File: src/rtl/axi_pkg.sv
// Shared AXI4 constants, bridge state encoding and the write-strobe helper
// used by the SRAM-like to AXI4 bridge.
package axi_pkg;

  localparam logic [1:0] BURST_INCR  = 2'b01;

  localparam logic [1:0] RESP_OKAY   = 2'b00;
  localparam logic [1:0] RESP_EXOKAY = 2'b01;
  localparam logic [1:0] RESP_SLVERR = 2'b10;
  localparam logic [1:0] RESP_DECERR = 2'b11;

  // Widest strobe bus the bridge supports (DATA_W = 128).
  localparam int unsigned STRB_MAX = 16;

  typedef enum logic [1:0] {
    IDLE = 2'd0,
    ADDR = 2'd1,
    RESP = 2'd2
  } bridge_state_e;

  // Byte-lane mask for a single-beat access of 2^size bytes at the given
  // lane offset; accesses as wide as the bus light every lane.
  function automatic logic [STRB_MAX-1:0] calc_strb(input logic [2:0]  size,
                                                    input logic [3:0]  offset,
                                                    input int unsigned strb_lg);
    logic [31:0] keep;
    logic [31:0] mask;
    keep = (32'd1 << (32'd1 << strb_lg)) - 32'd1;
    if (32'(size) >= strb_lg) begin
      mask = keep;
    end else begin
      mask = ((32'd1 << (32'd1 << size)) - 32'd1) << offset;
    end
    return STRB_MAX'(mask & keep);
  endfunction

endpackage

File: src/rtl/rr_arbiter.sv
// Combinational round-robin arbiter: grants the first request at or above
// ptr_i, wrapping past the top port.
module rr_arbiter #(
  parameter  int unsigned NUM_PORTS = 2,
  localparam int unsigned IDX_W     = (NUM_PORTS > 1) ? $clog2(NUM_PORTS) : 1
) (
  input  logic [NUM_PORTS-1:0] req_i,
  input  logic [IDX_W-1:0]     ptr_i,
  output logic [NUM_PORTS-1:0] grant_o,
  output logic [IDX_W-1:0]     idx_o
);

  logic             found;
  logic [IDX_W-1:0] slot;

  always_comb begin
    // NOTE: every variable assigned here gets a default first, so no path
    // through the loop can leave one holding its old value (a latch).
    grant_o = '0;
    idx_o   = '0;
    found   = 1'b0;
    slot    = '0;
    for (int unsigned k = 0; k < NUM_PORTS; k++) begin
      slot = IDX_W'((32'(ptr_i) + k) % NUM_PORTS);
      if (!found && req_i[slot]) begin
        found         = 1'b1;
        grant_o[slot] = 1'b1;
        idx_o         = slot;
      end
    end
  end

endmodule

File: src/rtl/axi_bridge_mp.sv
// Round-robin bridge from NUM_PORTS SRAM-like masters onto one AXI4 master
// port, with a single single-beat transaction in flight at a time.
module axi_bridge_mp
  import axi_pkg::*;
#(
  parameter  int unsigned NUM_PORTS = 2,
  parameter  int unsigned ADDR_W    = 64,
  parameter  int unsigned DATA_W    = 64,
  parameter  int unsigned ID_W      = 4,
  localparam int unsigned STRB_W    = DATA_W / 8
) (
  input  logic                        clock,
  input  logic                        resetn,
  // SRAM-like slave side, one lane per master
  input  logic [NUM_PORTS-1:0]        req,
  input  logic [NUM_PORTS-1:0]        wr,
  input  logic [3*NUM_PORTS-1:0]      size,
  input  logic [ADDR_W*NUM_PORTS-1:0] addr,
  input  logic [DATA_W*NUM_PORTS-1:0] wdata,
  output logic [NUM_PORTS-1:0]        addr_ok,
  output logic [NUM_PORTS-1:0]        data_ok,
  output logic [DATA_W-1:0]           rdata,
  output logic                        resp_err,
  // AXI4 read address
  output logic [ID_W-1:0]             arid,
  output logic [ADDR_W-1:0]           araddr,
  output logic [7:0]                  arlen,
  output logic [2:0]                  arsize,
  output logic [1:0]                  arburst,
  output logic                        arlock,
  output logic [3:0]                  arcache,
  output logic [2:0]                  arprot,
  output logic [3:0]                  arqos,
  output logic                        arvalid,
  input  logic                        arready,
  // AXI4 write address
  output logic [ID_W-1:0]             awid,
  output logic [ADDR_W-1:0]           awaddr,
  output logic [7:0]                  awlen,
  output logic [2:0]                  awsize,
  output logic [1:0]                  awburst,
  output logic                        awlock,
  output logic [3:0]                  awcache,
  output logic [2:0]                  awprot,
  output logic [3:0]                  awqos,
  output logic                        awvalid,
  input  logic                        awready,
  // AXI4 write data
  output logic [DATA_W-1:0]           wdata_axi,
  output logic [STRB_W-1:0]           wstrb,
  output logic                        wlast,
  output logic                        wvalid,
  input  logic                        wready,
  // AXI4 read data
  input  logic [ID_W-1:0]             rid,
  input  logic [DATA_W-1:0]           rdata_axi,
  input  logic [1:0]                  rresp,
  input  logic                        rlast,
  input  logic                        rvalid,
  output logic                        rready,
  // AXI4 write response
  input  logic [ID_W-1:0]             bid,
  input  logic [1:0]                  bresp,
  input  logic                        bvalid,
  output logic                        bready
);

  localparam int unsigned IDX_W = (NUM_PORTS > 1) ? $clog2(NUM_PORTS) : 1;
  localparam int unsigned OFF_W = $clog2(STRB_W);

  bridge_state_e        state_q, state_d;
  logic [IDX_W-1:0]     rr_ptr_q, rr_ptr_d;
  logic                 aw_done_q, aw_done_d;
  logic                 w_done_q, w_done_d;
  logic                 init_q;

  logic [NUM_PORTS-1:0] grant;
  logic [IDX_W-1:0]     g_idx;

  logic [IDX_W-1:0]     g_l;
  logic                 wr_l;
  logic [2:0]           size_l;
  logic [ADDR_W-1:0]    addr_l;
  logic [DATA_W-1:0]    wdata_l;

  logic                 accept;
  logic                 ar_hs, aw_hs, w_hs, resp_hs;
  logic [ID_W-1:0]      id_l;
  logic                 unused_axi;

  rr_arbiter #(
    .NUM_PORTS (NUM_PORTS)
  ) u_arb (
    .req_i   (req),
    .ptr_i   (rr_ptr_q),
    .grant_o (grant),
    .idx_o   (g_idx)
  );

  // init_q holds every handshake output low through the first cycle after reset.
  assign addr_ok = (resetn && init_q && state_q == IDLE) ? grant : '0;
  assign accept  = |(req & addr_ok);

  assign arvalid = resetn && state_q == ADDR && !wr_l;
  assign awvalid = resetn && state_q == ADDR &&  wr_l && !aw_done_q;
  assign wvalid  = resetn && state_q == ADDR &&  wr_l && !w_done_q;
  assign rready  = resetn && state_q == RESP && !wr_l;
  assign bready  = resetn && state_q == RESP &&  wr_l;

  assign ar_hs   = arvalid && arready;
  assign aw_hs   = awvalid && awready;
  assign w_hs    = wvalid  && wready;
  assign resp_hs = (rvalid && rready) || (bvalid && bready);

  always_comb begin
    state_d   = state_q;
    rr_ptr_d  = rr_ptr_q;
    aw_done_d = aw_done_q;
    w_done_d  = w_done_q;
    case (state_q)
      IDLE: begin
        if (accept) begin
          state_d  = ADDR;
          rr_ptr_d = (g_idx == IDX_W'(NUM_PORTS - 1)) ? '0 : g_idx + 1'b1;
        end
      end
      ADDR: begin
        if (!wr_l) begin
          if (ar_hs) state_d = RESP;
        end else begin
          if (aw_hs) aw_done_d = 1'b1;
          if (w_hs)  w_done_d  = 1'b1;
          // AW and W complete independently; leave once both have landed.
          if ((aw_done_q || aw_hs) && (w_done_q || w_hs)) state_d = RESP;
        end
      end
      RESP: begin
        if (resp_hs) begin
          state_d   = IDLE;
          aw_done_d = 1'b0;
          w_done_d  = 1'b0;
        end
      end
      default: state_d = IDLE;
    endcase
  end

  always_ff @(posedge clock) begin
    // NOTE: flops are written with <= so each one samples pre-edge values,
    // independent of statement order.
    if (!resetn) begin
      state_q   <= IDLE;
      rr_ptr_q  <= '0;
      aw_done_q <= 1'b0;
      w_done_q  <= 1'b0;
      init_q    <= 1'b0;
    end else begin
      state_q   <= state_d;
      rr_ptr_q  <= rr_ptr_d;
      aw_done_q <= aw_done_d;
      w_done_q  <= w_done_d;
      init_q    <= 1'b1;
    end
  end

  // NOTE: the request payload has no reset; it is only observed while
  // state_q is ADDR or RESP, which reset already clears.
  always_ff @(posedge clock) begin
    if (accept) begin
      g_l     <= g_idx;
      wr_l    <= wr[g_idx];
      size_l  <= size[32'(g_idx)*3 +: 3];
      addr_l  <= addr[32'(g_idx)*ADDR_W +: ADDR_W];
      wdata_l <= wdata[32'(g_idx)*DATA_W +: DATA_W];
    end
  end

  assign id_l = ID_W'(g_l);

  assign arid    = id_l;
  assign araddr  = addr_l;
  assign arlen   = 8'd0;
  assign arsize  = size_l;
  assign arburst = BURST_INCR;
  assign arlock  = 1'b0;
  assign arcache = 4'd0;
  assign arprot  = 3'd0;
  assign arqos   = 4'd0;

  assign awid    = id_l;
  assign awaddr  = addr_l;
  assign awlen   = 8'd0;
  assign awsize  = size_l;
  assign awburst = BURST_INCR;
  assign awlock  = 1'b0;
  assign awcache = 4'd0;
  assign awprot  = 3'd0;
  assign awqos   = 4'd0;

  assign wdata_axi = wdata_l;
  assign wstrb     = STRB_W'(calc_strb(size_l, 4'(addr_l[OFF_W-1:0]), OFF_W));
  assign wlast     = 1'b1;

  assign data_ok  = resp_hs ? (NUM_PORTS'(1) << g_l) : '0;
  assign rdata    = rdata_axi;
  assign resp_err = resp_hs && (wr_l ? (bresp[1] || bid != id_l)
                                     : (rresp[1] || rid != id_l));

  // Single-beat bursts: rlast carries no information, and resp[0] only
  // separates OKAY/EXOKAY or SLVERR/DECERR, which report identically.
  assign unused_axi = ^{rlast, rresp[0], bresp[0]};

endmodule

File: config.mk
export PLATFORM = asap7
export DESIGN_NAME = axi_bridge_mp
export DESIGN_NICKNAME = d
export VERILOG_FILES = /design/src/rtl/axi_pkg.sv /design/src/rtl/rr_arbiter.sv /design/src/rtl/axi_bridge_mp.sv
export SDC_FILE = /design/constraint.sdc
export NUM_CORES = 1
export LEC_CHECK = 0
export ABC_AREA = 1
export BUFFER_PORTS_ARGS = -buffer_cell BUFx4_ASAP7_75t_R
export CORE_AREA = 1 1 22.3 22.5
export CORNER = WC
export CTS_BUF_LIST = BUFx16f_ASAP7_75t_R
export DETAILED_ROUTE_END_ITERATION = 6
export DIE_AREA = 0 0 23.3 23.5
export HOLD_SLACK_MARGIN = 15.0
export PLACE_DENSITY_LB_ADDON = 0.3
export SETUP_SLACK_MARGIN = 5.0
export SLEW_MARGIN = 20
export SYNTH_ARGS = -nofsm -noshare
export SYNTH_HDL_FRONTEND = slang
export SYNTH_HIERARCHICAL = 1
export SYNTH_MINIMUM_KEEP_SIZE = 0
export SYNTH_SLANG_ARGS = --single-unit
File: constraint.sdc
# times in ps, capacitances in fF
create_clock -name clock -period 560 [get_ports clock]
set_input_delay 0 -clock clock [delete_from_list [all_inputs] [get_ports clock]]
set_output_delay 0 -clock clock [all_outputs]
set_load 2 [all_outputs]
File: asap7_excerpts/config.mk
# Some lines of asap7/config.mk
# A value set with ?= is a default, which the design's own settings replace.
export DONT_USE_CELLS          = *x1p*_ASAP7* *xp*_ASAP7*
export DONT_USE_CELLS          += SDF* ICG*
export IO_PLACER_H             ?= M4
export IO_PLACER_V             ?= M5
export PLACE_DENSITY ?= 0.60
export MIN_ROUTING_LAYER       ?= M2
export MIN_CLK_ROUTING_LAYER   ?= M4
export MAX_ROUTING_LAYER       ?= M7
File: asap7_excerpts/tech.lef
# Some lines of asap7/lef/asap7_tech_1x_201209.lef
LAYER M1
  TYPE ROUTING ;
  DIRECTION VERTICAL ;
  PITCH 0.036 ;
  WIDTH 0.018 ;
END M1
LAYER M2
  TYPE ROUTING ;
  DIRECTION HORIZONTAL ;
  WIDTH 0.018 ;
  PITCH 0.045 0.036 ;
END M2
LAYER M3
  TYPE ROUTING ;
  DIRECTION VERTICAL ;
  PITCH 0.036 ;
  WIDTH 0.018 ;
END M3
LAYER M4
  TYPE ROUTING ;
  DIRECTION HORIZONTAL ;
  PITCH 0.048 ;
  WIDTH 0.024 ;
END M4
LAYER M5
  TYPE ROUTING ;
  DIRECTION VERTICAL ;
  PITCH 0.048 ;
  WIDTH 0.024 ;
END M5
LAYER M6
  TYPE ROUTING ;
  DIRECTION HORIZONTAL ;
  PITCH 0.064 ;
  WIDTH 0.032 ;
END M6
LAYER M7
  TYPE ROUTING ;
  DIRECTION VERTICAL ;
  PITCH 0.064 ;
  WIDTH 0.032 ;
  TYPE ROUTING ;
  DIRECTION VERTICAL ;
END M7
# Some lines of asap7/lef/asap7sc7p5t_28_R_1x_220121a.lef
SITE asap7sc7p5t
  CLASS CORE ;
  SIZE 0.054 BY 0.270 ;
END asap7sc7p5t
File: asap7_excerpts/setRC.tcl
# Some lines of asap7/setRC.tcl
# kohm/um and fF/um, for estimates until the routed wires are extracted.
set_layer_rc -layer M2 -resistance 4.62311E-02 -capacitance 1.84542E-01
set_layer_rc -layer M3 -resistance 3.63251E-02 -capacitance 1.53955E-01
set_layer_rc -layer M4 -resistance 2.03083E-02 -capacitance 1.89434E-01
set_layer_rc -layer M5 -resistance 1.93005E-02 -capacitance 1.71593E-01
set_layer_rc -layer M6 -resistance 1.18619E-02 -capacitance 1.76146E-01
set_layer_rc -layer M7 -resistance 1.25311E-02 -capacitance 1.47030E-01
set_wire_rc -signal -resistance 3.23151E-02 -capacitance 1.73323E-01
set_wire_rc -clock -resistance 5.13971E-02 -capacitance 1.44549E-01
File: asap7_excerpts/cells.lib
/* An excerpt, not the whole library; the values are those that the flow read. It holds, for a
   selection of cell families, the type with the most instances after synthesis (run 1). Some cells
   of the worst setup path after layout (run 1) are included. Some of that path's arcs have their
   delay table, in full. The other tables are samples, cut to their first index points. All files
   have the units and conditions of the first. Everything else is left out. */
/* asap7/lib/NLDM/asap7sc7p5t_AO_RVT_SS_nldm_211120.lib.gz */
library (asap7sc7p5t_AO_RVT_SS_nldm_211120) {
  delay_model : table_lookup;
  capacitive_load_unit (1,ff);
  leakage_power_unit : "1pW";
  time_unit : "1ps";
  voltage_unit : "1V";
  nom_temperature : 100;
  nom_voltage : 0.63;
  operating_conditions (PVT_0P63V_100C) {
    process : 1;
    temperature : 100;
    voltage : 0.63;
  }
  cell (AO21x1_ASAP7_75t_R) {
    area : 0.08748;
    leakage_power () {
      value : 1595.57;
    }
    pin (Y) {
      direction : output;
      function : "(A1 * A2) + (B)";
    }
    pin (A1) {
      direction : input;
      capacitance : 0.514506;
      rise_capacitance : 0.514506;
      fall_capacitance : 0.50706;
    }
    pin (A2) {
      direction : input;
      capacitance : 0.528252;
      rise_capacitance : 0.528014;
      fall_capacitance : 0.528252;
    }
    pin (B) {
      direction : input;
      capacitance : 0.529141;
      rise_capacitance : 0.525341;
      fall_capacitance : 0.529141;
    }
  }
}
/* asap7/lib/NLDM/asap7sc7p5t_INVBUF_RVT_SS_nldm_220122.lib.gz */
library (asap7sc7p5t_INVBUF_RVT_SS_nldm_211120) {
  lu_table_template (delay_template_7x7_x1) {
    variable_1 : input_net_transition;
    variable_2 : total_output_net_capacitance;
  }
  cell (BUFx2_ASAP7_75t_R) {
    area : 0.0729;
    leakage_power () {
      value : 1885.9;
    }
    pin (Y) {
      direction : output;
      function : "A";
    }
    pin (A) {
      direction : input;
      capacitance : 0.5065;
      rise_capacitance : 0.5065;
      fall_capacitance : 0.506375;
    }
  }
  cell (INVx1_ASAP7_75t_R) {
    area : 0.04374;
    leakage_power () {
      value : 707.158;
    }
    pin (Y) {
      direction : output;
      function : "!A";
      timing () {
        related_pin : "A";
        timing_sense : negative_unate;
        timing_type : combinational;
        cell_fall (delay_template_7x7_x1) {
          index_1 ("5, 10, 20, 40, 80, 160, 320");
          index_2 ("0.72, 1.44, 2.88, 5.76, 11.52, 23.04, 46.08");
          values ( \
            "8.10077, 11.6397, 18.61, 32.5206, 60.4052, 116.053, 227.272", \
            "10.0385, 13.475, 20.5114, 34.4091, 62.2385, 117.783, 229.035", \
            "13.3213, 17.2632, 24.2587, 38.2193, 66.037, 121.527, 232.688", \
            "17.9629, 23.5335, 31.9242, 45.8725, 73.6283, 129.002, 240.03", \
            "24.2246, 32.2549, 44.0278, 61.344, 89.3587, 144.255, 254.776", \
            "32.7812, 43.8698, 60.0924, 84.6722, 119.795, 176.055, 286.655", \
            "43.8774, 59.4999, 82.2933, 116.631, 166.354, 236.966, 349.355" \
          );
        }
      }
    }
    pin (A) {
      direction : input;
      capacitance : 0.578766;
      rise_capacitance : 0.578766;
      fall_capacitance : 0.578112;
    }
  }
}
/* asap7/lib/NLDM/asap7sc7p5t_SEQ_RVT_SS_nldm_220123.lib */
library (asap7sc7p5t_SEQ_RVT_SS_nldm_220123) {
  lu_table_template (delay_template_7x7) {
    variable_1 : input_net_transition;
    variable_2 : total_output_net_capacitance;
  }
  power_lut_template (passive_power_template_7x1) {
    variable_1 : input_transition_time;
  }
  cell (DFFHQNx1_ASAP7_75t_R) {
    area : 0.2916;
    leakage_power () {
      value : 3148.24;
    }
    pin (QN) {
      direction : output;
      function : "IQN";
      timing () {
        related_pin : "CLK";
        timing_sense : non_unate;
        timing_type : rising_edge;
        cell_fall (delay_template_7x7) {
          index_1 ("5, 10, 20, 40, 80, 160, 320");
          index_2 ("0.72, 1.44, 2.88, 5.76, 11.52, 23.04, 46.08");
          values ( \
            "68.9433, 77.2515, 90.3294, 109.369, 140.568, 197.644, 309.42", \
            "70.7562, 79.0601, 92.1511, 111.196, 142.39, 199.458, 311.233", \
            "74.375, 82.6789, 95.7604, 114.813, 145.952, 203.077, 314.854", \
            "81.2066, 89.5065, 102.591, 121.647, 152.842, 209.916, 321.694", \
            "91.8459, 100.137, 113.216, 132.27, 163.476, 220.554, 332.333", \
            "106.723, 115.02, 128.135, 147.19, 178.431, 235.508, 347.295", \
            "127.73, 135.986, 149.019, 168.13, 199.333, 256.593, 368.331" \
          );
        }
      }
    }
    pin (CLK) {
      direction : input;
      capacitance : 0.446638;
      rise_capacitance : 0.446567;
      fall_capacitance : 0.446638;
      internal_power () {
        when : "(!D * !QN)";
        fall_power (passive_power_template_7x1) {
          index_1 ("5, 10");
          values ( \
            "0.451302, 0.449199" \
          );
        }
      }
    }
    pin (D) {
      direction : input;
      capacitance : 0.524726;
      rise_capacitance : 0.524726;
      fall_capacitance : 0.518657;
    }
    ff (IQN,IQNN) {
      clocked_on : "CLK";
      next_state : "!D";
    }
  }
}
/* asap7/lib/NLDM/asap7sc7p5t_SIMPLE_RVT_SS_nldm_211120.lib.gz */
library (asap7sc7p5t_SIMPLE_RVT_SS_nldm_211120) {
  lu_table_template (delay_template_7x7_x1) {
    variable_1 : input_net_transition;
    variable_2 : total_output_net_capacitance;
  }
  cell (AND2x2_ASAP7_75t_R) {
    area : 0.08748;
    leakage_power () {
      value : 2258.46;
    }
    pin (Y) {
      direction : output;
      function : "(A * B)";
    }
    pin (A) {
      direction : input;
      capacitance : 0.447496;
      rise_capacitance : 0.447496;
      fall_capacitance : 0.437154;
    }
    pin (B) {
      direction : input;
      capacitance : 0.490388;
      rise_capacitance : 0.489888;
      fall_capacitance : 0.490388;
    }
  }
  cell (NOR2x2_ASAP7_75t_R) {
    area : 0.1458;
    pin (Y) {
      direction : output;
      function : "(!A * !B)";
      timing () {
        related_pin : "B";
        timing_sense : negative_unate;
        timing_type : combinational;
        cell_fall (delay_template_7x7_x1) {
          index_1 ("5, 10, 20, 40, 80, 160, 320");
          index_2 ("1.44, 2.88, 5.76, 11.52, 23.04, 46.08, 92.16");
          values ( \
            "10.3059, 13.9895, 21.1008, 35.1225, 63.0514, 118.84, 230.519", \
            "12.0117, 15.7406, 22.9417, 36.9486, 64.8714, 120.69, 232.24", \
            "15.6109, 19.4243, 26.5561, 40.7421, 68.6444, 124.404, 235.833", \
            "20.764, 25.9905, 34.0992, 48.1849, 76.2921, 132.044, 243.336", \
            "28.0662, 35.3628, 46.5631, 63.4651, 91.5749, 147.092, 258.34", \
            "38.5984, 48.7032, 64.3616, 87.7314, 122.444, 178.716, 288.761", \
            "54.1154, 67.5355, 89.3344, 121.215, 169.709, 239.811, 352.845" \
          );
        }
      }
    }
    pin (A) {
      direction : input;
      capacitance : 1.81013;
      rise_capacitance : 1.75854;
      fall_capacitance : 1.81013;
    }
    pin (B) {
      direction : input;
      capacitance : 1.92722;
      rise_capacitance : 1.92722;
      fall_capacitance : 1.9247;
    }
  }
}
# Word level (Yosys, flattened, before mapping)
# Index checks and enable logic that the tools add are counted.
# totals
ff_bits	139
inputBits	350
out_inout_bits	333
word_cells	110
# classes
n_addsub	3
multipliers	1
order_cmp	6
n_eq_ne	11
n_shift	7
mux	34
bitwise_logic	2
n_reduce_logical	36
# op_table
op	count
128-bit by 8-bit indexed part select with 64-bit output	2
1-bit by 3-bit left shift with 32-bit output, first input constant	1
1-bit by 32-bit left shift with 32-bit output, first input constant	1
32-bit by 3-bit left shift with 8-bit output	1
32-bit by 1-bit subtractor with 32-bit output, second input constant	1
1-bit logical AND	20
1-bit 2-to-1 mux	19
2-bit 2-to-1 mux	9
4-bit AND reduction	3
2-bit inequality test, second input constant	5
8-bit 2-to-1 mux	1
4-bit by 1-bit inequality test with 1-bit output	2
1-bit by 2-bit < comparator with 1-bit output, second input constant	3
2-bit one-hot mux with 3 select lines	1
6-bit by 4-bit indexed part select with 3-bit output	1
1-bit logical OR	5
1-bit zero test	4
1-bit one-hot mux with 2 select lines	2
3-bit by 2-bit greater-or-equal comparator with 1-bit output, second input constant	1
1-bit by 2-bit multiplier with 3-bit output, second input constant	1
3-bit by 2-bit inequality test with 1-bit output, second input constant	1
3-bit inequality test, second input constant	1
1-bit adder, second input constant	2
2-bit AND	1
other kinds (10)	12

# Logic depth before layout (Yosys ltp)
# Gate-level depths: netlist (run 1).
# logic_depth
word_depth	12
depth_mapped	13
ltp_nobuf	10

# Cells and area by module
# The synthesis (run 1) kept the hierarchy.
# modules_own_cells
module	n_inst	cells_each	area_each_um2
axi_bridge_mp	1	990	109.817
rr_arbiter	1	6	0.467

# Least setup slack after synthesis (run 1)
# No wires, ideal clock.
# synth_timing
path_type	register to register
start	register rr_ptr_q
end	register addr_l[38] (netlist: araddr[38])
setup_ps	30.0
arrival_time_ps	424.3
path_slack_ps	105.7
path_stages_with_launch	14
path_cell_list	DFFHQNx1 > INVx1 > INVx1 > AOI21x1 > BUFx2 > NAND3x1 > NOR2x2 > NOR2x2 > BUFx6f > BUFx6f > BUFx12f > BUFx12f > AOI22x1 > OAI21x1
# synth_via
elab_cells_between_ends	27
cone_classes	add/sub: 1; order compare: 4; shift: 1; mux: 14; bitwise: 2; reduce/logical: 5
# synth_lines
element	line	rtl
from (decl)	axi_bridge_mp.sv:72	logic [IDX_W-1:0] rr_ptr_q, rr_ptr_d;
from (signal assigned)	axi_bridge_mp.sv:159	rr_ptr_q <= rr_ptr_d;
1-bit 2-to-1 mux (implied by the code) (2 in series)	rr_arbiter.sv:25	if (!found && req_i[slot]) begin
1-bit 2-to-1 mux	rr_arbiter.sv:25	
1-bit zero test	rr_arbiter.sv:25	
1-bit logical AND	rr_arbiter.sv:25	
1-bit 2-to-1 mux (*)	rr_arbiter.sv:25	
via g_idx	axi_bridge_mp.sv:78	logic [IDX_W-1:0] g_idx;
128-bit by 8-bit indexed part select with 64-bit output (*)	axi_bridge_mp.sv:173	addr_l <= addr[32'(g_idx)*ADDR_W +: ADDR_W];
to (signal assigned)	axi_bridge_mp.sv:173	
to (decl)	axi_bridge_mp.sv:83	logic [ADDR_W-1:0] addr_l;
# The timed path passes the listed nets; every way through them passes the cells marked *. The select of a mux whose other input is x is not followed.
# A chain may end at the register's enable or synchronous reset.

# Final worst setup path (run 1)
# layout_timing
start	register rr_ptr_q
end	register wdata_l[39] (netlist: wdata_axi[39])
# layout_via
elab_cells_between_ends	27
cone_classes	add/sub: 1; order compare: 4; shift: 1; mux: 14; bitwise: 2; reduce/logical: 5
# layout_lines
element	line	rtl
1-bit 2-to-1 mux (implied by the code) (2 in series)	rr_arbiter.sv:25	
1-bit 2-to-1 mux	rr_arbiter.sv:25	
1-bit zero test	rr_arbiter.sv:25	
1-bit logical AND	rr_arbiter.sv:25	
1-bit 2-to-1 mux (*)	rr_arbiter.sv:25	
via g_idx	axi_bridge_mp.sv:78	
128-bit by 8-bit indexed part select with 64-bit output (*)	axi_bridge_mp.sv:174	wdata_l <= wdata[32'(g_idx)*DATA_W +: DATA_W];
to (signal assigned)	axi_bridge_mp.sv:174	
to (decl)	axi_bridge_mp.sv:84	logic [DATA_W-1:0] wdata_l;
# Marked as above.

# Cells and area after synthesis (run 1), for the excerpt's cell types
# synth_cell_usage
cell_type	count	total_area_um2
BUFx2	202	14.726
AO21x1	201	17.583
INVx1	187	8.179
DFFHQNx1	139	40.532
AND2x2	102	8.923
NOR2x2	5	0.729
types not in the excerpt (24)	160	19.610
all cells	996	110.283

# Cell delays on the worst setup path of the routed design (run 1)
# Loads are pin plus wire capacitance. Wire resistance can move a delay away from a plain table lookup.
# layout_path_start
path_type	register to register
launch_clock_arrival_ps	86.3
# layout_path_arcs
cell_type	arc	edges	wire_delay_in_ps	in_slew_ps	load_fF	cell_delay_ps
DFFHQNx1	CLK->QN	rise->fall	0.0	18.1	1.46	82.1
INVx1	A->Y	fall->rise	0.1	40.1	1.69	28.6
INVx1	A->Y	rise->fall	0.1	34.5	0.95	18.3
AOI21x1	A2->Y	fall->rise	0.1	18.4	3.76	37.7
NAND3x1	C->Y	rise->fall	0.2	64.5	2.75	33.3
NOR2x2	B->Y	fall->rise	0.2	37.2	2.61	25.1
NOR2x2	B->Y	rise->fall	0.2	31.5	4.45	27.2
NOR2x2	B->Y	fall->rise	0.2	33.1	4.48	30.3
BUFx2	A->Y	rise->rise	0.2	43.3	17.24	85.6
AO21x1	A2->Y	rise->rise	5.9	138.5	0.96	52.0
AO21x1	B->Y	rise->rise	0.1	23.7	1.00	27.9
BUFx2	A->Y	rise->rise	0.1	24.2	1.11	30.1
# layout_capture
arrival_time_ps	572.2
t_required_ps	624.4
path_slack_ps	52.2

==> results.txt, run 1 <==
Pleak - 2880 nW
CTS resizes - 0
CTS sink cnt - 139
post-DP HPWL - 2920 um
die footprint - 548 um^2
Compound-Gate Fraction of Synth Area - 26.8%
Power Density - 6600 nW/um^2
Detailed Routing Iterations Pass 1 - 6
status - completed
xor/xnor share of the synthesized area - 0.291%
Diodes inserted - 0
r2r endpoint - wdata_axi[39]$_DFFE_PP_
Final Skew - 7.49 ps
minimum clock period - 508 ps
max-slew violation count - 0
simple logic cell fraction of the synthesized area - 11.6%
Filler Cell Count - 1990
Routed WL - 4320 um
initial core utilization - 24.4%
Post-Syn Area - 110 um^2
largest family of logic cells by synthesized area - compound AO/OA/AOI/OAI gates
Min-Delay Path Class - in -> reg
pin count of the biggest net entering global routing - 53
global-route usage over all layers - 8.37%
Post-DRT Antenna Nets - 0
vias in the first global route - 10700
Worst EP arrival - 572 ps
Final Hold Viols - 0
leading post-synthesis cells by cell area - DFFHQNx1 37%, AO21x1 16%, BUFx2 13%, AND2x2 8.1%, INVx1 7.4%
# setup viols final - 0
DR iter-0 viols - 135
TritonCTS clock tree - done
Max Freq - 1.97 GHz
R2R Path Start - rr_ptr_q$_SDFFE_PN0P_
adder-cell share of the synthesized area - 0%
dominant cell type by area after synthesis - DFFHQNx1
Die W - 23.3 um
CP endpoint kind - flip-flop
Synth Flop Type - DFFHQNx1
total global routing overflow - 0
nets - 2373
worst-path fanout max - 23
routed via count - 12500
share of cells above drive strength 1 - 66.0%
placement row count - 79
cell count after synthesis - 996
Mean Syn Cell Area - 0.111 um^2
global-route wire length before repair - 5660 um
core area - 453 um^2
Tcrit/Tclk final - 90.7%
Hold Crit Depth - 5
YS warnings - 33
crit start category - flip-flop
Clock Tree Root - BUFx16f
vias per inst - 5.68
Distinct cells, synth - 30
register area - 40.5 um^2
RSZ-0062 raised after global routing - false
# DRC - 0
reg2reg path depth - 11
gpl congestion - 0.563
Top Ports - 683
Peak VDD IR - 4.21 mV
post-synth top area share - 36.8%
Die Y-Extent - 23.5 um
hold_sp - addr[66]
Clock Tree Buf Depth - 2
CP required - 624 ps
Worst R2R Setup Slack - 52 ps
CTS Buf Count - 17
area taken by multi-input logic gates - 42.6 um^2
H-Tree Depth - 4
Overall Power - 1.38 mW
kind of critical path - reg -> reg
share of the yosys chip area belonging to registers - 36.8%
port bufs - 500
top cells by count, synth - 202 x BUFx2, 201 x AO21x1, 187 x INVx1
count leader, synth - BUFx2
Async S/R FF share, synth - 0%
setup TNS - 0 ps
#FFs+latches synth - 139
Worst-Margin Slew - 181 ps
Slew headroom - 43.5%
post-DR wirelength/cell - 1.97 um
worst skew pair latency - 86 ps
Worst Hold End - araddr[2]$_DFFE_PP_
maxcap violations - 0
Reg clk slew, reported paths - 18 ps
area grow syn2layout - 89.4%
cells in the final DEF (no fill, tap or decap), types with 7 or more instances in the layout:
| cell type | instances |
|---|---|
| AND2x2 | 102 |
| AND3x1 | 7 |
| AO21x1 | 201 |
| AOI21x1 | 10 |
| AOI22x1 | 35 |
| BUFx16f | 21 |
| BUFx2 | 670 |
| BUFx4 | 500 |
| BUFx6f | 13 |
| DFFHQNx1 | 139 |
| INVx1 | 187 |
| NOR2x1 | 13 |
| OA21x2 | 7 |
| OAI21x1 | 37 |
| TIELOx1 | 48 |
per-layer routing:
layer  wire length [um]  up-vias  global-route usage, %
M7                    0        -                      0
M6                    0        0                  0.639
M5                  345        0                   4.37
M4                  631      373                   6.27
M3                 1930     1039                   15.0
M2                 1420     6120                   15.6
M1                    -     4932                      -
critical path, stage by stage, from the launching register on:
cell	delay [ps]
DFFHQNx1	82
INVx1	29
INVx1	18
AOI21x1	38
NAND3x1	33
NOR2x2	25
NOR2x2	27
NOR2x2	30
BUFx2	86
AO21x1	52
AO21x1	28
BUFx2	30
flip-flops by register name, summed over array words and instances, names as in the netlist:
register / count
state_q: 2
aw_done_q: 1
araddr: 64
rr_ptr_q: 1
g_l: 1
init_q: 1
w_done_q: 1
wdata_axi: 64
arsize: 3
wr_l: 1
kinds of logic (layout without fill, tap and decap cells):
group,Yosys count,count (layout)
buffers and inverters,421,1412
other,2,51
AO/OA/AOI/OAI,294,294
XOR/XNOR,2,2
AND/OR/NAND/NOR,138,138
flip-flops,139,139
cell type report:
cell class                      count  share of cell area, %
Timing Repair Buffer             1189                   49.0
Multi-Input combinational cell    434                   20.4
Sequential cell                   139                   19.4
Inverter                          191                   4.08
Clock buffer                       21                   3.22
Tap cell                          158                   2.21
Tie cell                           51                   1.07
Clock inverter                     11                  0.621
worst max path at each step:
stage                                      from                      end  depth (start not counted)
final                     rr_ptr_q$_SDFFE_PN0P_  wdata_axi[39]$_DFFE_PP_                         11
after global routing      rr_ptr_q$_SDFFE_PN0P_  wdata_axi[57]$_DFFE_PP_                         12
after CTS                 rr_ptr_q$_SDFFE_PN0P_  wdata_axi[52]$_DFFE_PP_                         11
after detailed placement  rr_ptr_q$_SDFFE_PN0P_  wdata_axi[51]$_DFFE_PP_                         11
after global placement    rr_ptr_q$_SDFFE_PN0P_  wdata_axi[51]$_DFFE_PP_                         11
after floorplan           rr_ptr_q$_SDFFE_PN0P_     araddr[38]$_DFFE_PP_                         13
power by group:
part | switching, mW | internal, mW | leakage (nW) | total [mW]
Sequential | 0.0218 | 0.346 | 411 | 0.368
Combinational | 0.270 | 0.409 | 2300 | 0.681
Clock | 0.120 | 0.210 | 167 | 0.331
Total | 0.412 | 0.965 | 2880 | 1.38
per-stage QoR:
stage	cell area [um^2]	hold slack [ps]	setup WS [ps]	instances	util, %
final	209	17.6	52.2	2194	46.1
after detailed placement	152	0.0412	76.7	1494	33.6
after global routing	209	18.7	28.3	2194	46.1
after CTS	182	-46.3	59.6	1832	40.3
after floorplan	112	-16.0	106	1045	-
after global placement	152	0.0412	81.8	1494	33.6
what timing repair did:
item	CTS	global route
endpoints found under the hold margin	202	200
setup buffers	0	0
hold buffers	306	362
Note: power is estimated with default switching activity, not from simulation.
==> inputs of run 2 (changes only) <==
--- a/config.mk
+++ b/config.mk
@@ -7,17 +7,15 @@
 export LEC_CHECK = 0
 export ABC_AREA = 1
 export BUFFER_PORTS_ARGS = -buffer_cell BUFx4_ASAP7_75t_R
-export CORE_AREA = 1 1 22.3 22.5
+export CORE_AREA = 1 1 22.7 22.9
 export CORNER = WC
 export CTS_BUF_LIST = BUFx16f_ASAP7_75t_R
 export DETAILED_ROUTE_END_ITERATION = 6
-export DIE_AREA = 0 0 23.3 23.5
+export DIE_AREA = 0 0 23.7 23.9
 export HOLD_SLACK_MARGIN = 15.0
 export PLACE_DENSITY_LB_ADDON = 0.3
 export SETUP_SLACK_MARGIN = 5.0
 export SLEW_MARGIN = 20
 export SYNTH_ARGS = -nofsm -noshare
 export SYNTH_HDL_FRONTEND = slang
-export SYNTH_HIERARCHICAL = 1
-export SYNTH_MINIMUM_KEEP_SIZE = 0
 export SYNTH_SLANG_ARGS = --single-unit
==> run 2 against run 1 <==
Net effect: global-route usage hardly changed; sequential power is 8.2% lower; clock skew is 12 ps higher; register-to-register slack better by 23 ps; hold slack worse by 5.4 ps; combinational power is 24% lower; sequential share of layout area is 1.2 points higher; synthesized cell count is 2.7% lower; critical path type is now reg -> out.
==> results.txt, run 2 <==
status - completed (unchanged)
Reg clk slew, reported paths - 18 ps (about the same)
area grow syn2layout - 82.5% (was 89.4%)
CTS sink cnt - 139 (unchanged)
initial core utilization - 23.0% (was 24.4%)
post-DP HPWL - 2980 um (was 2920 um)
share of the yosys chip area belonging to registers - 37.6% (was 36.8%)
nets - 2216 (was 2373)
Mean Syn Cell Area - 0.111 um^2 (about the same)
Distinct cells, synth - 24 (was 30)
gpl congestion - 0.578 (was 0.563)
die footprint - 566 um^2 (was 548 um^2)
TritonCTS clock tree - done (unchanged)
Tcrit/Tclk final - 86.8% (was 90.7%)
Worst-Margin Slew - 229 ps (was 181 ps)
post-synth top area share - 37.6% (was 36.8%)
Die Y-Extent - 23.9 um (was 23.5 um)
share of cells above drive strength 1 - 65.1% (was 66.0%)
dpl cell area - 149 um^2 (was 152 um^2)
final instance area - 197 um^2 (was 209 um^2)
total global routing overflow - 0 (unchanged)
global-route wire length before repair - 5770 um (was 5660 um)
leading post-synthesis cells by cell area - DFFHQNx1 38%, BUFx2 16%, AO21x1 12%, AND2x2 9.0%, AO221x1 6.1% (was DFFHQNx1 37%, AO21x1 16%, BUFx2 13%, AND2x2 8.1%, INVx1 7.4%)
Detailed Routing Iterations Pass 1 - 4 (was 6)
global-route usage over all layers - 8.34% (was 8.37%)
port bufs - 500 (unchanged)
Worst EP arrival - 486 ps (was 572 ps)
RSZ-0062 raised after global routing - false (unchanged)
CP endpoint kind - output pin (was flip-flop)
Diodes inserted - 0 (unchanged)
Async S/R FF share, synth - 0% (unchanged)
DR iter-0 viols - 225 (was 135)
H-Tree Depth - 4 (unchanged)
CTS Buf Count - 17 (unchanged)
CP max-delay cell - DFFHQNx1 (was BUFx2)
# DRC - 0 (unchanged)
Synth Flop Type - DFFHQNx1 (unchanged)
placement row count - 80 (was 79)
worst skew pair latency - 97 ps (was 86 ps)
core area - 468 um^2 (was 453 um^2)
most common cell after layout, fill and taps aside - BUFx2 (unchanged)
dominant cell type by area after synthesis - DFFHQNx1 (unchanged)
commonest cells after routing, fill and taps aside - 559 x BUFx2, 500 x BUFx4, 149 x INVx1, 149 x AO21x1, 139 x DFFHQNx1 (was 670 x BUFx2, 500 x BUFx4, 201 x AO21x1)
CP cell instances - NAND2x1 -> NOR2x1 -> NAND3x1 -> INVx3 -> BUFx5 -> BUFx4 (was INVx1 -> INVx1 -> AOI21x1 -> NAND3x1 -> NOR2x2 -> NOR2x2 -> NOR2x2 -> BUFx2 -> AO21x1 -> AO21x1 -> BUFx2)
kind of critical path - reg -> out (was reg -> reg)
Clock Tree Root - BUFx16f (unchanged)
CTS resizes - 0 (unchanged)
Pleak - 2660 nW (was 2880 nW)
vias in the first global route - 11000 (was 10700)
Final WS setup - 74.1 ps (was 52.2 ps)
Slew headroom - 28.6% (was 43.5%)
YS warnings - 1 (was 33)
pre-CTS setup slack - 131 ps (was 76.7 ps)
Clock Tree Buf Depth - 2 (unchanged)
routed via count - 12300 (was 12500)
worst-path fanout max - 39 (was 23)
# setup viols final - 0 (unchanged)
Power Density - 5790 nW/um^2 (was 6600 nW/um^2)
maxcap violations - 0 (unchanged)
top cells by count, synth - 239 x BUFx2, 149 x AO21x1, 148 x INVx1 (was 202 x BUFx2, 201 x AO21x1, 187 x INVx1)
minimum clock period - 486 ps (was 508 ps)
Top Ports - 683 (unchanged)
post-DR wirelength/cell - 2.15 um (was 1.97 um)
cell count after synthesis - 969 (was 996)
Die W - 23.7 um (was 23.3 um)
Post-Syn Area - 108 um^2 (was 110 um^2)
crit start category - flip-flop (unchanged)
Peak VDD IR - 3.61 mV (was 4.21 mV)
pin count of the biggest net entering global routing - 93 (was 53)
Final Hold Viols - 0 (unchanged)
#FFs+latches synth - 139 (unchanged)
Post-DRT Antenna Nets - 0 (unchanged)
Routed WL - 4380 um (was 4320 um)
Min-Delay Path Class - in -> reg (unchanged)
max-slew violation count - 0 (unchanged)
count leader, synth - BUFx2 (unchanged)
Max Freq - 2.06 GHz (was 1.97 GHz)
vias per inst - 6.02 (was 5.68)
placed insts - 1448 (was 1494)
Final Non-Filler Cells - 2037 (was 2194)
Final Skew - 19.5 ps (was 7.49 ps)
CP required - 560 ps (was 624 ps)
CP max stage delay - 101 ps (was 86 ps)
setup TNS - 0 ps (unchanged)
## run 2: repair_timing
item | in CTS | in global routing
setup buffers | 0 | 0
hold buffers | 298 | 259
endpoints found under the hold margin | 202 | 175
## run 2: stage by stage
stage          hold WS [ps]  total power [mW]  util [%]
6_report               12.2              1.14      42.0
5_1_grt                14.3              1.18      42.0
4_1_cts               -15.8              1.11      37.9
3_5_place_dp         0.0412             0.771      31.9
3_3_place_gp         0.0412             0.771      31.9
2_1_floorplan         -16.0             0.598         -
## run 2: worst max-delay path, delay by kind of cell (launching register included)
kind,cells,cell delay (ps)
and+or+nand+nor,3,109
buffers and inverters,3,189
DFF,1,101
## run 2: cell families (layout without fill, tap and decap cells)
logic type                after synthesis  in the layout  synth area share [%]
AOI/OAI and AO/OA                     249            249                  24.1
xor gates and xnor gates                2              2                 0.298
buffers and inverters                 390           1249                  22.4
DFF                                   139            139                  37.6
other                                   2             51                0.0812
and+or+nand+nor                       187            187                  15.6
## run 2: cell type report
| class | instances | area [um^2] |
|---|---|---|
| Multi-Input combinational cell | 438 | 43.0 |
| Fill cell | 2186 | 271 |
| Tap cell | 160 | 4.67 |
| Sequential cell | 139 | 40.5 |
| Timing Repair Buffer | 1069 | 93.1 |
| Clock inverter | 12 | 0.714 |
| Tie cell | 51 | 2.23 |
| Inverter | 150 | 6.62 |
| Clock buffer | 18 | 5.77 |
## run 2: path summary, 6_finish.rpt
path | start | to | slack [ps] | cells after the start
min reg2reg | w_done_q$_SDFFE_PN0P_ | w_done_q$_SDFFE_PN0P_ | 106 | 2
min | addr[29] | araddr[29]$_DFFE_PP_ | 12 | 5
max reg2reg | state_q[1]$_SDFFE_PN0P_ | araddr[3]$_DFFE_PP_ | 75 | 8
max | state_q[1]$_SDFFE_PN0P_ | addr_ok[0] | 74 | 6
## run 2: power by group
group | switching [mW] | leakage (nW) | internal, mW | total, mW
combinational | 0.208 | 2120 | 0.308 | 0.518
sequential | 0.0171 | 412 | 0.320 | 0.338
clock | 0.105 | 136 | 0.179 | 0.284
total | 0.330 | 2660 | 0.807 | 1.14
## run 2: routing by layer
metal	track usage, %	share of wire (%)	wire, um
M7	0	0	0
M6	0.949	0	0
M5	6.04	12	506
M4	4.14	13	561
M3	15.0	44	1930
M2	15.8	32	1380
==> inputs of run 3 (changes only) <==
--- a/config.mk
+++ b/config.mk
@@ -7,11 +7,11 @@
 export LEC_CHECK = 0
 export ABC_AREA = 1
 export BUFFER_PORTS_ARGS = -buffer_cell BUFx4_ASAP7_75t_R
-export CORE_AREA = 1 1 22.7 22.9
+export CORE_AREA = 1 1 22.5 22.7
 export CORNER = WC
 export CTS_BUF_LIST = BUFx16f_ASAP7_75t_R
 export DETAILED_ROUTE_END_ITERATION = 6
-export DIE_AREA = 0 0 23.7 23.9
+export DIE_AREA = 0 0 23.5 23.7
 export HOLD_SLACK_MARGIN = 15.0
 export PLACE_DENSITY_LB_ADDON = 0.3
 export SETUP_SLACK_MARGIN = 5.0
==> constraint.sdc (replaced) <==
# times in ps, capacitances in fF
create_clock -name clock -period 440 [get_ports clock]
set_input_delay 0 -clock clock [delete_from_list [all_inputs] [get_ports clock]]
set_output_delay 0 -clock clock [all_outputs]
set_load 2 [all_outputs]
==> run 3 against run 2 <==
Net effect: global-route usage grew 0.084 points; final cell count decreased by 0.69%; first-iteration DRC count rose by 11%; critical endpoint is now wdata_axi[11]$_DFFE_PP_; count of clock-buffer cells in the layout unchanged; clock skew is 3.7 ps lower; non-clock buffer count shrank 16; sequential cell count did not move; critical path depth unchanged.
==> results.txt, run 3 (synthesis results as in run 2) <==
Diodes inserted - 0 (unchanged)
global-route wire length before repair - 5810 um (was 5770 um)
CP max-delay cell - DFFHQNx1 (unchanged)
Pint - 1.02 mW (was 807 uW)
Peak VDD IR - 4.13 mV (was 3.61 mV)
crit-path most repeated cell - AO21x1
Overall Power - 1.45 mW (was 1.14 mW)
worst skew pair latency - 94 ps (was 97 ps)
pin count of the biggest net entering global routing - 72 (was 93)
CP cell instances - AOI21x1 -> BUFx6f -> AND2x2 -> AO21x1 -> BUFx2 -> AO21x1 (was NAND2x1 -> NOR2x1 -> NAND3x1 -> INVx3 -> BUFx5 -> BUFx4)
minimum clock period - 434 ps
Power Density - 7380 nW/um^2 (was 5790 nW/um^2)
H-Tree Depth - 4 (unchanged)
Gate power share - 45.0% (was 45.4%)
Slew headroom - 31.7% (was 28.6%)
routed via count - 12100 (was 12300)
core area - 463 um^2 (was 468 um^2)
most common cell after layout, fill and taps aside - BUFx2 (unchanged)
switching power total - 421 uW (was 330 uW)
Final Skew - 15.8 ps (was 19.5 ps)
pre-CTS setup slack - 28.1 ps (was 131 ps)
post-DR wirelength/cell - 2.11 um (was 2.15 um)
share of cells above drive strength 1 - 65.3% (was 65.1%)
commonest cells after routing, fill and taps aside - 539 x BUFx2, 500 x BUFx4, 148 x AO21x1 (was 559 x BUFx2, 500 x BUFx4, 149 x INVx1, 149 x AO21x1, 139 x DFFHQNx1)
vias per inst - 5.99 (was 6.02)
max-slew violation count - 0 (unchanged)
initial core utilization - 23.3% (was 23.0%)
CP max stage delay - 89 ps (was 101 ps)
Routed M2 length - 1420 um (was 1380 um)
global-route usage over all layers - 8.43% (was 8.34%)
Die Y-Extent - 23.7 um (was 23.9 um)
DR top layer - M5
Worst EP arrival - 495 ps (was 486 ps)
nets - 2200 (was 2216)
Final Hold Viols - 0 (unchanged)
Clock Tree Buf Depth - 2 (unchanged)
maxcap violations - 0 (unchanged)
Top Ports - 683 (unchanged)
Routed M3 length - 1870 um (was 1930 um)
Bufs and invs on worst path - 2 (was 3)
port bufs - 500 (unchanged)
# setup viols final - 0 (unchanged)
CTS sink cnt - 139 (unchanged)
M4 routed WL - 573 um (was 561 um)
# DRC - 0 (unchanged)
kind of critical path - reg -> reg (was reg -> out)
crit start category - flip-flop (unchanged)
Core Util, Final - 42.4% (was 42.0%)
worst-path fanout max - 71 (was 39)
post-DP HPWL - 2990 um (was 2980 um)
Final WS setup - 6.43 ps (was 74.1 ps)
die footprint - 557 um^2 (was 566 um^2)
CTS Buf Count - 17 (unchanged)
Switching Share - 29.1% (was 29.0%)
TritonCTS clock tree - done (unchanged)
delay-heaviest family, CP - compound AO/OA/AOI/OAI gates (was buffers and inverters)
Max Freq - 2.31 GHz
gpl congestion - 0.578 (about the same)
area grow syn2layout - 82.0% (was 82.5%)
Clock Tree Root - BUFx16f (unchanged)
Die W - 23.5 um (was 23.7 um)
clock network power share - 25.3% (was 24.9%)
placement row count - 80 (unchanged)
Tcrit/Tclk final - 98.5%
Seq pwr share - 29.7% (was 29.6%)
Pleak - 2670 nW (was 2660 nW)
Worst-Margin Slew - 219 ps (was 229 ps)
Detailed Routing Iterations Pass 1 - 5 (was 4)
Post-DRT Antenna Nets - 0 (unchanged)
Reg clk slew, reported paths - 17 ps (was 18 ps)
Routed WL - 4270 um (was 4380 um)
DR iter-0 viols - 250 (was 225)
total global routing overflow - 0 (unchanged)
Min-Delay Path Class - in -> reg (unchanged)
vias in the first global route - 10900 (was 11000)
CP required - 502 ps (was 560 ps)
status - completed (unchanged)
CP endpoint kind - flip-flop (was output pin)
run 3: routing by layer:
layer | GRT usage (%) | vias to the layer above
M1 | - | 4713
M2 | 16.3 | 5924
M3 | 15.0 | 1060
M4 | 4.56 | 428
M5 | 5.70 | 0
M6 | 0.814 | 0
M7 | 0 | -
run 3: area by class of cell:
cell class                      instances  area [um^2]
Timing Repair Buffer                 1053         92.1
Multi-Input combinational cell        438         43.2
Tap cell                              160         4.67
Tie cell                               51         2.23
Inverter                              150         6.71
Clock inverter                         14        0.962
Clock buffer                           18         5.77
Sequential cell                       139         40.5
Fill cell                            2125          267
run 3: timing repair:
item	4_1_cts	5_1_grt
cloned	0	0
setup endpoints to repair	6	31
hold buffers	300	226
pin swaps	0	1
setup buffers	1	6
gates resized for setup	6	5
hold endpoints to repair	202	179
run 3: metrics by stage:
stage	TNS [ps]	hold slack (ps)	instances	area [um^2]
floorplan	0	-16.0	1018	110
global placement	0	0.0412	1459	150
detailed placement	0	0.0412	1459	150
CTS	0	-16.4	1792	179
global route	-5.92	9.10	2023	196
finish	0	9.37	2023	196
run 3: path summary, 6_finish.rpt:
path	slack [ps]	cells after the start	endpoint	start
worst max-delay path	6	6	wdata_axi[11]$_DFFE_PP_	rr_ptr_q$_SDFFE_PN0P_
worst min-delay path	9	7	state_q[0]$_SDFFE_PN0P_	arready
worst max register to register	6	6	wdata_axi[11]$_DFFE_PP_	rr_ptr_q$_SDFFE_PN0P_
worst min register to register	120	2	rr_ptr_q$_SDFFE_PN0P_	rr_ptr_q$_SDFFE_PN0P_
run 3: power groups by stage:
stage	clock network, mW	logic, mW	registers, mW
finish	0.367	0.650	0.429
global route	0.384	0.679	0.432
CTS	0.372	0.614	0.430
detailed placement	0	0.545	0.437
global placement	0	0.544	0.437
floorplan	0	0.326	0.434
run 3: worst reg2reg max path: stages, from the launching register on:
cell and delay (ps):
DFFHQNx1 89, AOI21x1 49, BUFx6f 66, AND2x2 119, AO21x1 25, BUFx2 27
AO21x1 26
